## src/rtl/ffnn_scheduler.sv

```systemverilog
// Shares one FeedForwardNN between NREQ requesters, one transaction in flight.
// Define FFNN_SCHED_FIXED_PRIO_EN for fixed lowest-index priority instead of round-robin.
module ffnn_scheduler #(
    parameter int NREQ = 4,
    parameter int W    = 9,
    parameter int LAT  = 1,
    parameter int IDW  = 3
) (
    input  logic                     CLK,
    input  logic                     RST,
    input  logic [NREQ-1:0]          req_valid,
    output logic [NREQ-1:0]          req_ready,
    input  logic [NREQ*4*W-1:0]      req_data,
    output logic signed [W-1:0]      nn_x0,
    output logic signed [W-1:0]      nn_x1,
    output logic signed [W-1:0]      nn_x2,
    output logic signed [W-1:0]      nn_x3,
    input  logic                     nn_y0,
    input  logic                     nn_y1,
    output logic                     rsp_valid,
    input  logic                     rsp_ready,
    output logic [IDW-1:0]           rsp_id,
    output logic                     rsp_y0,
    output logic                     rsp_y1
);

    localparam int PW = (NREQ > 1) ? $clog2(NREQ) : 1;
    localparam int CW = (LAT > 0) ? $clog2(LAT + 1) : 1;

    typedef enum logic [1:0] {
        S_IDLE = 2'd0,
        S_WAIT = 2'd1,
        S_RESP = 2'd2
    } state_t;

    state_t          state_r;
    logic [CW-1:0]   cnt_r;
    logic [PW-1:0]   start_s;
    logic [PW-1:0]   grant_s;
    logic [PW-1:0]   ptr_next_s;
    logic            found_s;
    logic            hit_s;
    logic            accept_s;
    logic [4*W-1:0]  sel_s;

`ifdef FFNN_SCHED_FIXED_PRIO_EN
    // Fixed priority: the search always starts at requester 0.
    always_comb begin
        start_s = '0;
    end
`else
    logic [PW-1:0]   ptr_r;

    // Round-robin: the search starts at the pointer.
    always_comb begin
        start_s = ptr_r;
    end
`endif

    // Two-pass search: indices at/above start first, then the wrapped-around ones.
    always_comb begin
        grant_s = '0;
        found_s = 1'b0;
        hit_s   = 1'b0;
        for (int i = 0; i < NREQ; i++) begin
            hit_s   = !found_s && req_valid[i] && (PW'(i) >= start_s);
            grant_s = hit_s ? PW'(i) : grant_s;
            found_s = found_s | hit_s;
        end
        for (int i = 0; i < NREQ; i++) begin
            hit_s   = !found_s && req_valid[i] && (PW'(i) < start_s);
            grant_s = hit_s ? PW'(i) : grant_s;
            found_s = found_s | hit_s;
        end
    end

    // Mux the granted requester's vector.
    always_comb begin
        sel_s = '0;
        for (int i = 0; i < NREQ; i++) begin
            sel_s = (grant_s == PW'(i)) ? req_data[i*4*W +: 4*W] : sel_s;
        end
    end

    // Pointer successor, wrapping at NREQ-1.
    always_comb begin
        ptr_next_s = (grant_s == PW'(NREQ - 1)) ? '0 : grant_s + 1'b1;
    end

    // Grant is combinational and only in IDLE outside reset.
    always_comb begin
        accept_s  = !RST && (state_r == S_IDLE) && found_s;
        req_ready = '0;
        for (int i = 0; i < NREQ; i++) begin
            req_ready[i] = accept_s && (grant_s == PW'(i));
        end
    end

    // Transaction FSM with registered network drive and response outputs.
    always_ff @(posedge CLK) begin
        if (RST) begin
            state_r   <= S_IDLE;
            cnt_r     <= '0;
`ifndef FFNN_SCHED_FIXED_PRIO_EN
            ptr_r     <= '0;
`endif
            nn_x0     <= '0;
            nn_x1     <= '0;
            nn_x2     <= '0;
            nn_x3     <= '0;
            rsp_valid <= 1'b0;
            rsp_id    <= '0;
            rsp_y0    <= 1'b0;
            rsp_y1    <= 1'b0;
        end else begin
            case (state_r)
                S_IDLE: begin
                    if (found_s) begin
                        nn_x0   <= sel_s[0*W +: W];
                        nn_x1   <= sel_s[1*W +: W];
                        nn_x2   <= sel_s[2*W +: W];
                        nn_x3   <= sel_s[3*W +: W];
                        rsp_id  <= IDW'(grant_s);
                        cnt_r   <= CW'(LAT);
`ifndef FFNN_SCHED_FIXED_PRIO_EN
                        ptr_r   <= ptr_next_s;
`endif
                        state_r <= S_WAIT;
                    end else begin
                        state_r <= S_IDLE;
                    end
                end
                S_WAIT: begin
                    if (cnt_r == '0) begin
                        rsp_y0    <= nn_y0;
                        rsp_y1    <= nn_y1;
                        rsp_valid <= 1'b1;
                        state_r   <= S_RESP;
                    end else begin
                        cnt_r     <= cnt_r - 1'b1;
                    end
                end
                S_RESP: begin
                    if (rsp_ready) begin
                        rsp_valid <= 1'b0;
                        state_r   <= S_IDLE;
                    end else begin
                        state_r   <= S_RESP;
                    end
                end
                default: begin
                    state_r <= S_IDLE;
                end
            endcase
        end
    end

endmodule

```

## config.mk

```make
export PLATFORM = asap7
export DESIGN_NAME = ffnn_scheduler
export DESIGN_NICKNAME = d
export VERILOG_FILES = /design/src/rtl/ffnn_scheduler.sv
export SDC_FILE = /design/constraint.sdc
export NUM_CORES = 1
export LEC_CHECK = 0
export BUFFER_PORTS_ARGS = -buffer_cell BUFx2_ASAP7_75t_R
export CAP_MARGIN = 25
export CORE_UTILIZATION = 49
export CORNER = TC
export DETAILED_ROUTE_END_ITERATION = 7
export PLACE_DENSITY = 0.95
export RECOVER_POWER = 25
export REMOVE_ABC_BUFFERS = 1
export SLEW_MARGIN = 20
export SYNTH_ARGS = -nofsm -noshare
export SYNTH_HDL_FRONTEND = slang
export SYNTH_SLANG_ARGS = --single-unit
```

## constraint.sdc

```tcl
# times in ps, capacitances in fF
create_clock -name CLK -period 430 [get_ports CLK]
set_input_delay 43 -clock CLK [delete_from_list [all_inputs] [get_ports CLK]]
set_output_delay 43 -clock CLK [all_outputs]
set_load 0.5 [all_outputs]
```

==> results.sh, run 1 <==
export IMPL_maxSlewViolCount=0
export IMPL_avgSynthCellArea_sq_um=0.1255
export IMPL_synth_top_area_share_pct=32.30
export IMPL_yosysWarnings=1
export IMPL_grt_pass1_vias=4058
export IMPL_grt_start_max_net_pins=40
export IMPL_pre_cts_ws_ps=98.47
export IMPL_r2r_start="ptr_r[1]$_SDFFE_PP0P_"
export IMPL_required_ps=387
export IMPL_min_to="state_r[1]$_SDFFE_PP0P_"
export IMPL_via_count=3971
export IMPL_grt_pass1_wl_mm=1.811
export IMPL_clk_pin_slew_ps=45
export IMPL_first_iter_violations=79
export IMPL_cts_buffer_depth=2
export IMPL_fin_skew_ps=5.563
export IMPL_cpLargestDelayFamily="compound AO/OA/AOI/OAI gates"
export IMPL_synth_area_sq_um=41.52
export IMPL_rsz0062_at_grt="no"
export IMPL_hold_start="rsp_ready"
export IMPL_finalPower_uw=439.3
export IMPL_path_cells="INVx4, OA21x2, OAI21x1, AND3x1, BUFx2"
export IMPL_floorplan_initialDensity_pct=51.07
export IMPL_worst_slew_pin_slew_ps=163.2
export IMPL_yosysSeqAreaShare_pct=32.30
export IMPL_r2r_end="nn_x3[2]$_SDFFE_PP0P_"
export IMPL_synthCells=331
export IMPL_nets=662
export IMPL_grt_overflow=0
export IMPL_drtAntennaViolNets=0
export IMPL_fill_cells=423
export IMPL_drc=0
export IMPL_coreArea_sq_um=81.31
export IMPL_gr_usage_all_layers_pct=11.27
export IMPL_place_hpwl_um=952.3
export IMPL_p_per_area_nw_per_um2=7850
export IMPL_wl_per_cell_um=2.035
export IMPL_status="finished clean"
export IMPL_critPathCaptureType="primary output"
export IMPL_floorplan_rows=33
export IMPL_synth_seq_cells=46
export IMPL_cts_buffers=5
export IMPL_ioPinCount=199
export IMPL_first_pass_iters=3
export IMPL_cts_tree="built"
export IMPL_dpl_cell_count=567
export IMPL_relSlewSlack_pct=48.99
export IMPL_path_class="flop to primary output"
export IMPL_fin_crit_sh_pct=88.11
export IMPL_hold_path_class="primary input to flop"
export IMPL_fin_ws_ps=51.13
export IMPL_die_h_um=11.21
export IMPL_min_path_cells=3
export IMPL_ir_worst_vdd_uv=1867
export IMPL_p_leak_nw=47.61
export IMPL_max_freq_ghz=2.639
export IMPL_cpPeakStageDelay_ps=92
export IMPL_setup_viol=0
export IMPL_crit_fanout=23
export IMPL_io_buffers=197
export IMPL_slowest_stage="DFFHQNx1"
export IMPL_ctsResizeCount=0
export IMPL_htreeDepth=2
export IMPL_design_die_area_sq_um=125.6
export IMPL_drv_cap=0
export IMPL_num_antenna_cells=0
export IMPL_clock_latency_ps=56
export IMPL_r2r_slack_ps=87
export IMPL_worstSetupStartpointType="flop"
export IMPL_period_needed_ps=378.9
export IMPL_finalHoldViolations=0
export IMPL_setup_tns_ps=0
export IMPL_synth_cell_types=28
export IMPL_final_cells=576
export IMPL_die_w_um=11.21
export IMPL_drive_above_1_share_pct=67.45
export IMPL_vias_per_cell=6.894
export IMPL_final_core_util_pct=68.82
export IMPL_area_growth_pct=34.76
export IMPL_cp_arrival_ps=336
export IMPL_synth_area_leaders="DFFHQNx1 (32%), OA21x2 (20%), AO222x2 (15%)"
export IMPL_ff2ff_path_depth=6
export IMPL_cp_num_buf_inv=2
export IMPL_routed_wl_mm=1.172
export IMPL_clock_sinks=46
export IMPL_yosys_area_top_type="DFFHQNx1"
export IMPL_gp_congestion=0.6003
export IMPL_cts_root_buf="BUFx2"
==> layer usage <==
layer	vias up	routed length [um]	global-route usage, %
M7	-	0	0
M6	0	0	0
M5	0	116	6.743
M4	106	175	7.078
M3	357	521	21.87
M2	1938	358	19.94
M1	1570	-	-
==> logic make-up (layout without fill, tap and decap cells) <==
kind of cell    after synthesis  count (layout)  synth area share, %
flops                        46              46                32.30
buf+inv                      86             265                13.69
compound gates              176             176                49.09
other cells                   1               1               0.1053
simple gates                 22              22                4.810
==> timing repair <==
action / 4_1_cts / 5_1_grt
setup buffers: 0 / 0
hold buffers: 1 / 0
endpoints found under the hold margin: 2 / 0
==> cell usage after synthesis (all sizes together) <==
library cell  instances
AOI21                 3
AO222                36
AOI211                2
OA21                 80
OR3                   2
AND2                  2
BUF                  35
DFFHQN               46
TIELO                 1
OA211                 5
AO221                 1
NAND2                 5
AND3                  6
NOR2                  3
OA33                  1
AO21                 43
INV                  51
OAI21                 3
OR2                   3
AO32                  2
OR4                   1
==> per-stage QoR <==
stage / instance area [sq um] / hold WS [ps]
final: 55.96 / 7.809
after global routing: 55.96 / 6.027
after CTS: 55.96 / 6.909
after detailed placement: 55.17 / 64.61
after global placement: 55.17 / 63.63
after floorplan: 38.13 / 37.71
==> flip-flops by register name, summed over array words and instances, names as in the netlist <==
name / cells
nn_x0: 9
nn_x1: 9
nn_x2: 9
nn_x3: 9
ptr_r: 2
rsp_id: 2
state_r: 2
cnt_r: 1
rsp_valid: 1
rsp_y0: 1
rsp_y1: 1
==> worst reg2reg max path, stage delays in order (launching register included) <==
cell	delay, ps
DFFHQNx1	92
INVx4	22
AO21x1	26
AO32x1	71
BUFx3	57
AO222x2	52
OA21x2	24
==> placed cells by master, fill, tap and decap left out, drive strengths merged, types with 2 or more instances in the layout <==
master / n
OR3: 2
INV: 51
AOI21: 3
DFFHQN: 46
NAND2: 5
BUF: 214
AND2: 2
OA211: 5
AO32: 2
NOR2: 3
OR2: 3
AO222: 36
OAI21: 3
AOI211: 2
AND3: 6
OA21: 80
AO21: 43
==> layout make-up <==
type,count,area [sq um],share of cell area (%)
Multi-Input combinational cell,198,22.38,39.99
Timing Repair Buffer,206,15.19,27.15
Sequential cell,46,13.41,23.97
Inverter,51,2.289,4.091
Tap cell,66,1.925,3.439
Clock buffer,8,0.7144,1.277
Tie cell,1,0.04374,0.07817
==> worst max-delay path by stage <==
stage | start | endpoint | depth (start not counted)
detailed placement | ptr_r[1]$_SDFFE_PP0P_ | nn_x3[2]$_SDFFE_PP0P_ | 6
CTS | ptr_r[1]$_SDFFE_PP0P_ | req_ready[0] | 5
finish | ptr_r[1]$_SDFFE_PP0P_ | req_ready[0] | 5
global placement | ptr_r[1]$_SDFFE_PP0P_ | nn_x1[5]$_SDFFE_PP0P_ | 6
global route | ptr_r[1]$_SDFFE_PP0P_ | req_ready[0] | 5
floorplan | ptr_r[1]$_SDFFE_PP0P_ | nn_x0[0]$_SDFFE_PP0P_ | 5
==> power by group <==
part | internal, mW | total, mW | switching [mW]
combinational | 0.118 | 0.203 | 0.0852
clock | 0.0245 | 0.0652 | 0.0407
sequential | 0.161 | 0.171 | 0.0105
total | 0.303 | 0.439 | 0.136
No activity file was read; power rests on OpenSTA's default activity.
==> run 2: changes to the inputs <==
--- a/config.mk
+++ b/config.mk
@@ -7,7 +7,9 @@
 export LEC_CHECK = 0
 export BUFFER_PORTS_ARGS = -buffer_cell BUFx2_ASAP7_75t_R
 export CAP_MARGIN = 25
-export CORE_UTILIZATION = 49
+export CELL_PAD_IN_SITES_DETAIL_PLACEMENT = 0
+export CELL_PAD_IN_SITES_GLOBAL_PLACEMENT = 1
+export CORE_UTILIZATION = 35
 export CORNER = TC
 export DETAILED_ROUTE_END_ITERATION = 7
 export PLACE_DENSITY = 0.95
==> run 2 against run 1 <==
Effect of this change:
- worst hold slack improved by 0.23 ps
- cell count rose by 2.3%
- utilization is 21 points lower
- maximum frequency decreased by 5.8%
- via count increased by 0.98%
- non-clock buffer count down 1
- sequential cell count is the same
- critical path depth rose by 1
- largest power group unchanged
==> results.sh, run 2 (synthesis results as in run 1) <==
export IMPL_crit_fanout=23
export IMPL_clk_pin_slew_ps=28
export IMPL_first_iter_violations=50
export IMPL_status="finished clean"
export IMPL_final_cells=589
export IMPL_cts_tree="built"
export IMPL_clkPwrFrac_pct=16.8
export IMPL_ir_worst_vdd_uv=3005
export IMPL_vias_per_cell=6.808
export IMPL_p_per_area_nw_per_um2=7967
export IMPL_place_hpwl_um=929.6
export IMPL_cts_root_buf="BUFx4"
export IMPL_required_ps=387
export IMPL_drive_above_1_share_pct=67.39
export IMPL_use_m2_pct=16.73
export IMPL_gr_usage_all_layers_pct=8.691
export IMPL_rsz0062_at_grt="no"
export IMPL_gr_usage_m4_pct=5.988
export IMPL_cp_num_buf_inv=3
export IMPL_ioPinCount=199
export IMPL_gp_congestion=0.5616
export IMPL_power_frac_comb_pct=45.1
export IMPL_grt_overflow=0
export IMPL_drtAntennaViolNets=0
export IMPL_slowest_stage="DFFHQNx1"
export IMPL_floorplan_initialDensity_pct=35.42
export IMPL_period_needed_ps=402.4
export IMPL_grt_busiest_layer="M2"
export IMPL_layout_commonest_cell="BUFx2"
export IMPL_routed_wl_mm=1.217
export IMPL_clock_sinks=46
export IMPL_p_leak_nw=47.99
export IMPL_hold_path_class="primary input to flop"
export IMPL_design_die_area_sq_um=166.2
export IMPL_maxSlewViolCount=0
export IMPL_cts_setup_buffers=0
export IMPL_m3_usage_pct=16.10
export IMPL_seq_power_share_pct=38.1
export IMPL_fin_skew_ps=4.469
export IMPL_floorplan_rows=40
export IMPL_cp_arrival_ps=359
export IMPL_grt_pass1_vias=4057
export IMPL_drc=0
export IMPL_cpPeakStageDelay_ps=87
export IMPL_via_count=4010
export IMPL_io_buffers=197
export IMPL_wl_per_cell_um=2.066
export IMPL_cpLargestDelayFamily="compound AO/OA/AOI/OAI gates"
export IMPL_p_int_uw=312.6
export IMPL_r2r_slack_ps=98
export IMPL_fin_crit_sh_pct=93.58
export IMPL_power_switching_uw=137.8
export IMPL_coreArea_sq_um=117.2
export IMPL_path_class="flop to primary output"
export IMPL_cts_buffers=5
export IMPL_relSlewSlack_pct=53.88
export IMPL_die_h_um=12.89
export IMPL_htreeDepth=2
export IMPL_num_antenna_cells=0
export IMPL_fin_ws_ps=27.59
export IMPL_drv_cap=0
export IMPL_setup_tns_ps=0
export IMPL_max_freq_ghz=2.485
export IMPL_path_cells="INVx4, AO21x1, AO32x1, BUFx6f, AND3x1, BUFx2"
export IMPL_critPathCaptureType="primary output"
export IMPL_nets=661
export IMPL_finalPower_uw=450.5
export IMPL_worst_slew_pin_slew_ps=147.6
export IMPL_postLayoutCellArea_sq_um=56.54
export IMPL_grt_pass1_wl_mm=1.870
export IMPL_switching_share_pct=30.59
export IMPL_die_w_um=12.89
export IMPL_cts_buffer_depth=2
export IMPL_finalHoldViolations=0
export IMPL_setup_viol=0
export IMPL_dpl_cell_count=580
export IMPL_first_pass_iters=2
export IMPL_final_core_util_pct=48.23
export IMPL_pre_cts_ws_ps=96.99
export IMPL_place_area_sq_um=55.61
export IMPL_worstSetupStartpointType="flop"
export IMPL_hold_slack_ps=8.034
export IMPL_grt_start_max_net_pins=47
export IMPL_area_growth_pct=36.17
export IMPL_clock_latency_ps=59
export IMPL_final_cell_mix="BUFx2 (198), OA21x2 (80), INVx1 (49)"
export IMPL_ctsResizeCount=0
run 2: cell count changes in the layout (fill, tap and decap cells not counted), sizes merged:
| cell | previous run | this run |
|---|---|---|
| BUF | 214 | 213 |
run 2: layout make-up:
type                       instances  area (sq um)
clock buffer                       8        0.8602
fill                             603         60.68
inverter                          51         2.289
multi-input combinational        198         22.38
sequential                        46         13.41
tap                               80         2.333
tie                                1       0.04374
timing repair buffer             205         15.22
run 2: what timing repair did:
item	4_1_cts	5_1_grt
hold buffers	1	0
endpoints found under the setup margin	0	0
endpoints found under the hold margin	2	0
run 2: power groups by stage:
stage / clock network (mW) / registers, mW / logic [mW]
global route: 0.0801 / 0.173 / 0.214
floorplan: 0 / 0.176 / 0.137
finish: 0.0757 / 0.171 / 0.203
CTS: 0.0764 / 0.172 / 0.204
detailed placement: 0 / 0.177 / 0.203
global placement: 0 / 0.177 / 0.202
run 2: worst min-delay path: cells and delay by family:
kind / cells / cell delay (ps)
AO/OA/AOI/OAI: 1 / 9
buffers and inverters: 1 / 15
AND/OR/NAND/NOR: 1 / 17
run 2: layer usage:
metal	vias to the layer above	wire length (um)
M7	-	0
M6	0	0
M5	0	97
M4	111	204
M3	343	520
M2	1988	394
M1	1568	-
run 2: worst paths after layout:
path | startpoint | to | depth (start not counted)
max | ptr_r[1]$_SDFFE_PP0P_ | req_ready[2] | 6
min | rsp_ready | state_r[1]$_SDFFE_PP0P_ | 3
max reg2reg | ptr_r[1]$_SDFFE_PP0P_ | nn_x3[7]$_SDFFE_PP0P_ | 6
min reg2reg | rsp_valid$_SDFFE_PP0P_ | rsp_valid$_SDFFE_PP0P_ | 2
==> run 3: changes to the inputs <==
--- a/config.mk
+++ b/config.mk
@@ -9,10 +9,11 @@
 export CAP_MARGIN = 25
 export CELL_PAD_IN_SITES_DETAIL_PLACEMENT = 0
 export CELL_PAD_IN_SITES_GLOBAL_PLACEMENT = 1
-export CORE_UTILIZATION = 35
+export CORE_UTILIZATION = 33
 export CORNER = TC
 export DETAILED_ROUTE_END_ITERATION = 7
-export PLACE_DENSITY = 0.95
+export HOLD_SLACK_MARGIN = 5.0
+export PLACE_DENSITY = 0.91
 export RECOVER_POWER = 25
 export REMOVE_ABC_BUFFERS = 1
 export SLEW_MARGIN = 20
==> constraint.sdc (replaced) <==
# times in ps, capacitances in fF
create_clock -name CLK -period 400 [get_ports CLK]
set_input_delay 40 -clock CLK [delete_from_list [all_inputs] [get_ports CLK]]
set_output_delay 40 -clock CLK [all_outputs]
set_load 0.5 [all_outputs]
==> run 3 against run 2 <==
Effect of this change:
- worst hold slack better by 0.95 ps
- die area rose by 5.1%
- non-clock buffer count is 2 higher
- clock power is 10% lower
- sequential power grew 8%
- combinational power increased by 9%
- sequential share of layout area about the same
- critical path depth unchanged
- largest cell class unchanged
- largest power group unchanged
- highest routed layer unchanged
==> results.sh, run 3 (synthesis results as in run 1) <==
export IMPL_grt_overflow=0
export IMPL_required_ps=360
export IMPL_final_core_util_pct=45.74
export IMPL_postLayoutCellArea_sq_um=56.60
export IMPL_p_int_uw=329.3
export IMPL_drive_above_1_share_pct=67.39
export IMPL_crit_fanout=14
export IMPL_maxSlewViolCount=0
export IMPL_min_to="state_r[1]$_SDFFE_PP0P_"
export IMPL_fin_crit_sh_pct=91.23
export IMPL_grt_start_max_net_pins=40
export IMPL_routed_wl_mm=1.191
export IMPL_hold_path_class="primary input to flop"
export IMPL_htreeDepth=2
export IMPL_vias_per_cell=6.697
export IMPL_via_count=3958
export IMPL_gr_usage_all_layers_pct=8.309
export IMPL_rsz0062_at_grt="no"
export IMPL_clkPwrFrac_pct=14.3
export IMPL_power_frac_comb_pct=46.7
export IMPL_drc=0
export IMPL_area_growth_pct=36.31
export IMPL_grt_pass1_vias=4149
export IMPL_floorplan_rows=41
export IMPL_r2r_start="ptr_r[1]$_SDFFE_PP0P_"
export IMPL_finalHoldViolations=0
export IMPL_cts_root_buf="BUFx4"
export IMPL_switching_share_pct=30.40
export IMPL_finalPower_uw=473.3
export IMPL_power_switching_uw=143.9
export IMPL_critPathCaptureType="primary output"
export IMPL_grt_pass1_wl_mm=1.898
export IMPL_cts_buffers=5
export IMPL_cts_buffer_depth=2
export IMPL_layout_commonest_cell="BUFx2"
export IMPL_first_pass_iters=4
export IMPL_die_w_um=13.22
export IMPL_floorplan_initialDensity_pct=33.56
export IMPL_wl_m2_um=408
export IMPL_setup_viol=0
export IMPL_clock_latency_ps=57
export IMPL_ioPinCount=199
export IMPL_place_hpwl_um=961.2
export IMPL_final_cell_mix="BUFx2 (198), OA21x2 (80), INVx1 (49)"
export IMPL_gp_congestion=0.5520
export IMPL_r2r_end="nn_x1[0]$_SDFFE_PP0P_"
export IMPL_max_freq_ghz=2.740
export IMPL_fill_cells=645
export IMPL_r2r_slack_ps=64
export IMPL_ctsResizeCount=0
export IMPL_design_die_area_sq_um=174.7
export IMPL_hold_slack_ps=8.985
export IMPL_clk_pin_slew_ps=24
export IMPL_path_class="flop to primary output"
export IMPL_drv_cap=0
export IMPL_period_needed_ps=364.9
export IMPL_drtAntennaViolNets=0
export IMPL_p_per_area_nw_per_um2=8361
export IMPL_wl_per_cell_um=2.015
export IMPL_ff2ff_path_depth=6
export IMPL_ir_worst_vdd_uv=3736
export IMPL_die_h_um=13.22
export IMPL_nets=663
export IMPL_io_buffers=197
export IMPL_hold_start="rsp_ready"
export IMPL_worstSetupStartpointType="flop"
export IMPL_cts_tree="built"
export IMPL_dr_wl_m3_um=530
export IMPL_fin_skew_ps=2.871
export IMPL_min_path_cells=3
export IMPL_seq_power_share_pct=39.0
export IMPL_clock_sinks=46
export IMPL_status="finished clean"
export IMPL_place_area_sq_um=55.90
export IMPL_cp_arrival_ps=325
export IMPL_relSlewSlack_pct=49.98
export IMPL_first_iter_violations=84
export IMPL_setup_tns_ps=0
export IMPL_worst_slew_pin_slew_ps=160.1
export IMPL_coreArea_sq_um=123.7
export IMPL_wl_m4_um=154
export IMPL_p_leak_nw=48.03
export IMPL_num_antenna_cells=0
## run 3: cell types whose count changed in the layout (fill, tap and decap cells not counted)
cell	before	now
BUFx4f	3	1
BUFx10	1	0
BUFx6f	1	4
## run 3: worst max path at each step
stage,start,end,cells past startpoint,slack (ps)
global route,ptr_r[1]$_SDFFE_PP0P_,req_ready[0],6,25
finish,ptr_r[1]$_SDFFE_PP0P_,req_ready[0],6,35
global placement,ptr_r[1]$_SDFFE_PP0P_,req_ready[0],5,54
floorplan,ptr_r[1]$_SDFFE_PP0P_,nn_x0[0]$_SDFFE_PP0P_,5,73
detailed placement,ptr_r[1]$_SDFFE_PP0P_,nn_x0[5]$_SDFFE_PP0P_,6,73
CTS,ptr_r[1]$_SDFFE_PP0P_,req_ready[0],6,37
## run 3: cell type report
| cell class | instances | area, sq um | area share (%) |
|---|---|---|---|
| flip-flops and latches | 46 | 13.41 | 23.70 |
| tie cells | 1 | 0.04374 | 0.07728 |
| clock buffers | 6 | 0.6269 | 1.108 |
| inverters | 51 | 2.289 | 4.044 |
| repair buffers | 207 | 15.45 | 27.31 |
| multi-input cells | 198 | 22.38 | 39.54 |
| well taps | 82 | 2.391 | 4.225 |
## run 3: routing by layer
| layer | vias up | track usage (%) | part of all wire, % |
|---|---|---|---|
| M3 | 303 | 15.94 | 45 |
| M2 | 1984 | 15.97 | 34 |
| M6 | 0 | 0 | 0 |
| M1 | 1570 | - | - |
| M4 | 101 | 4.949 | 13 |
| M7 | - | 0 | 0 |
| M5 | 0 | 4.288 | 8.1 |
## run 3: timing repair
action / 4_1_cts / 5_1_grt
hold buffers: 1 / 0
endpoints found under the hold margin: 3 / 0
setup buffers: 0 / 0
## run 3: power by group through the flow
stage	Sequential, mW	Clock (mW)	Combinational (mW)
final	0.184	0.0679	0.221
after global routing	0.186	0.0737	0.233
after CTS	0.184	0.0698	0.222
after detailed placement	0.190	0	0.222
after global placement	0.190	0	0.217
after floorplan	0.189	0	0.147
## run 3: through the flow
| stage | setup slack (ps) | std cells |
|---|---|---|
| finish | 35.08 | 591 |
| floorplan | 73.15 | 296 |
| CTS | 37.26 | 591 |
| detailed placement | 73.38 | 584 |
| global route | 24.92 | 591 |
| global placement | 53.80 | 582 |
## run 3: critical path, cell delays in order, from the launching register on
cell and delay, ps:
DFFHQNx1 84, OR2x2 35, OA33x2 38, OAI21x1 23, BUFx6f 34, AND3x1 28
BUFx2 18
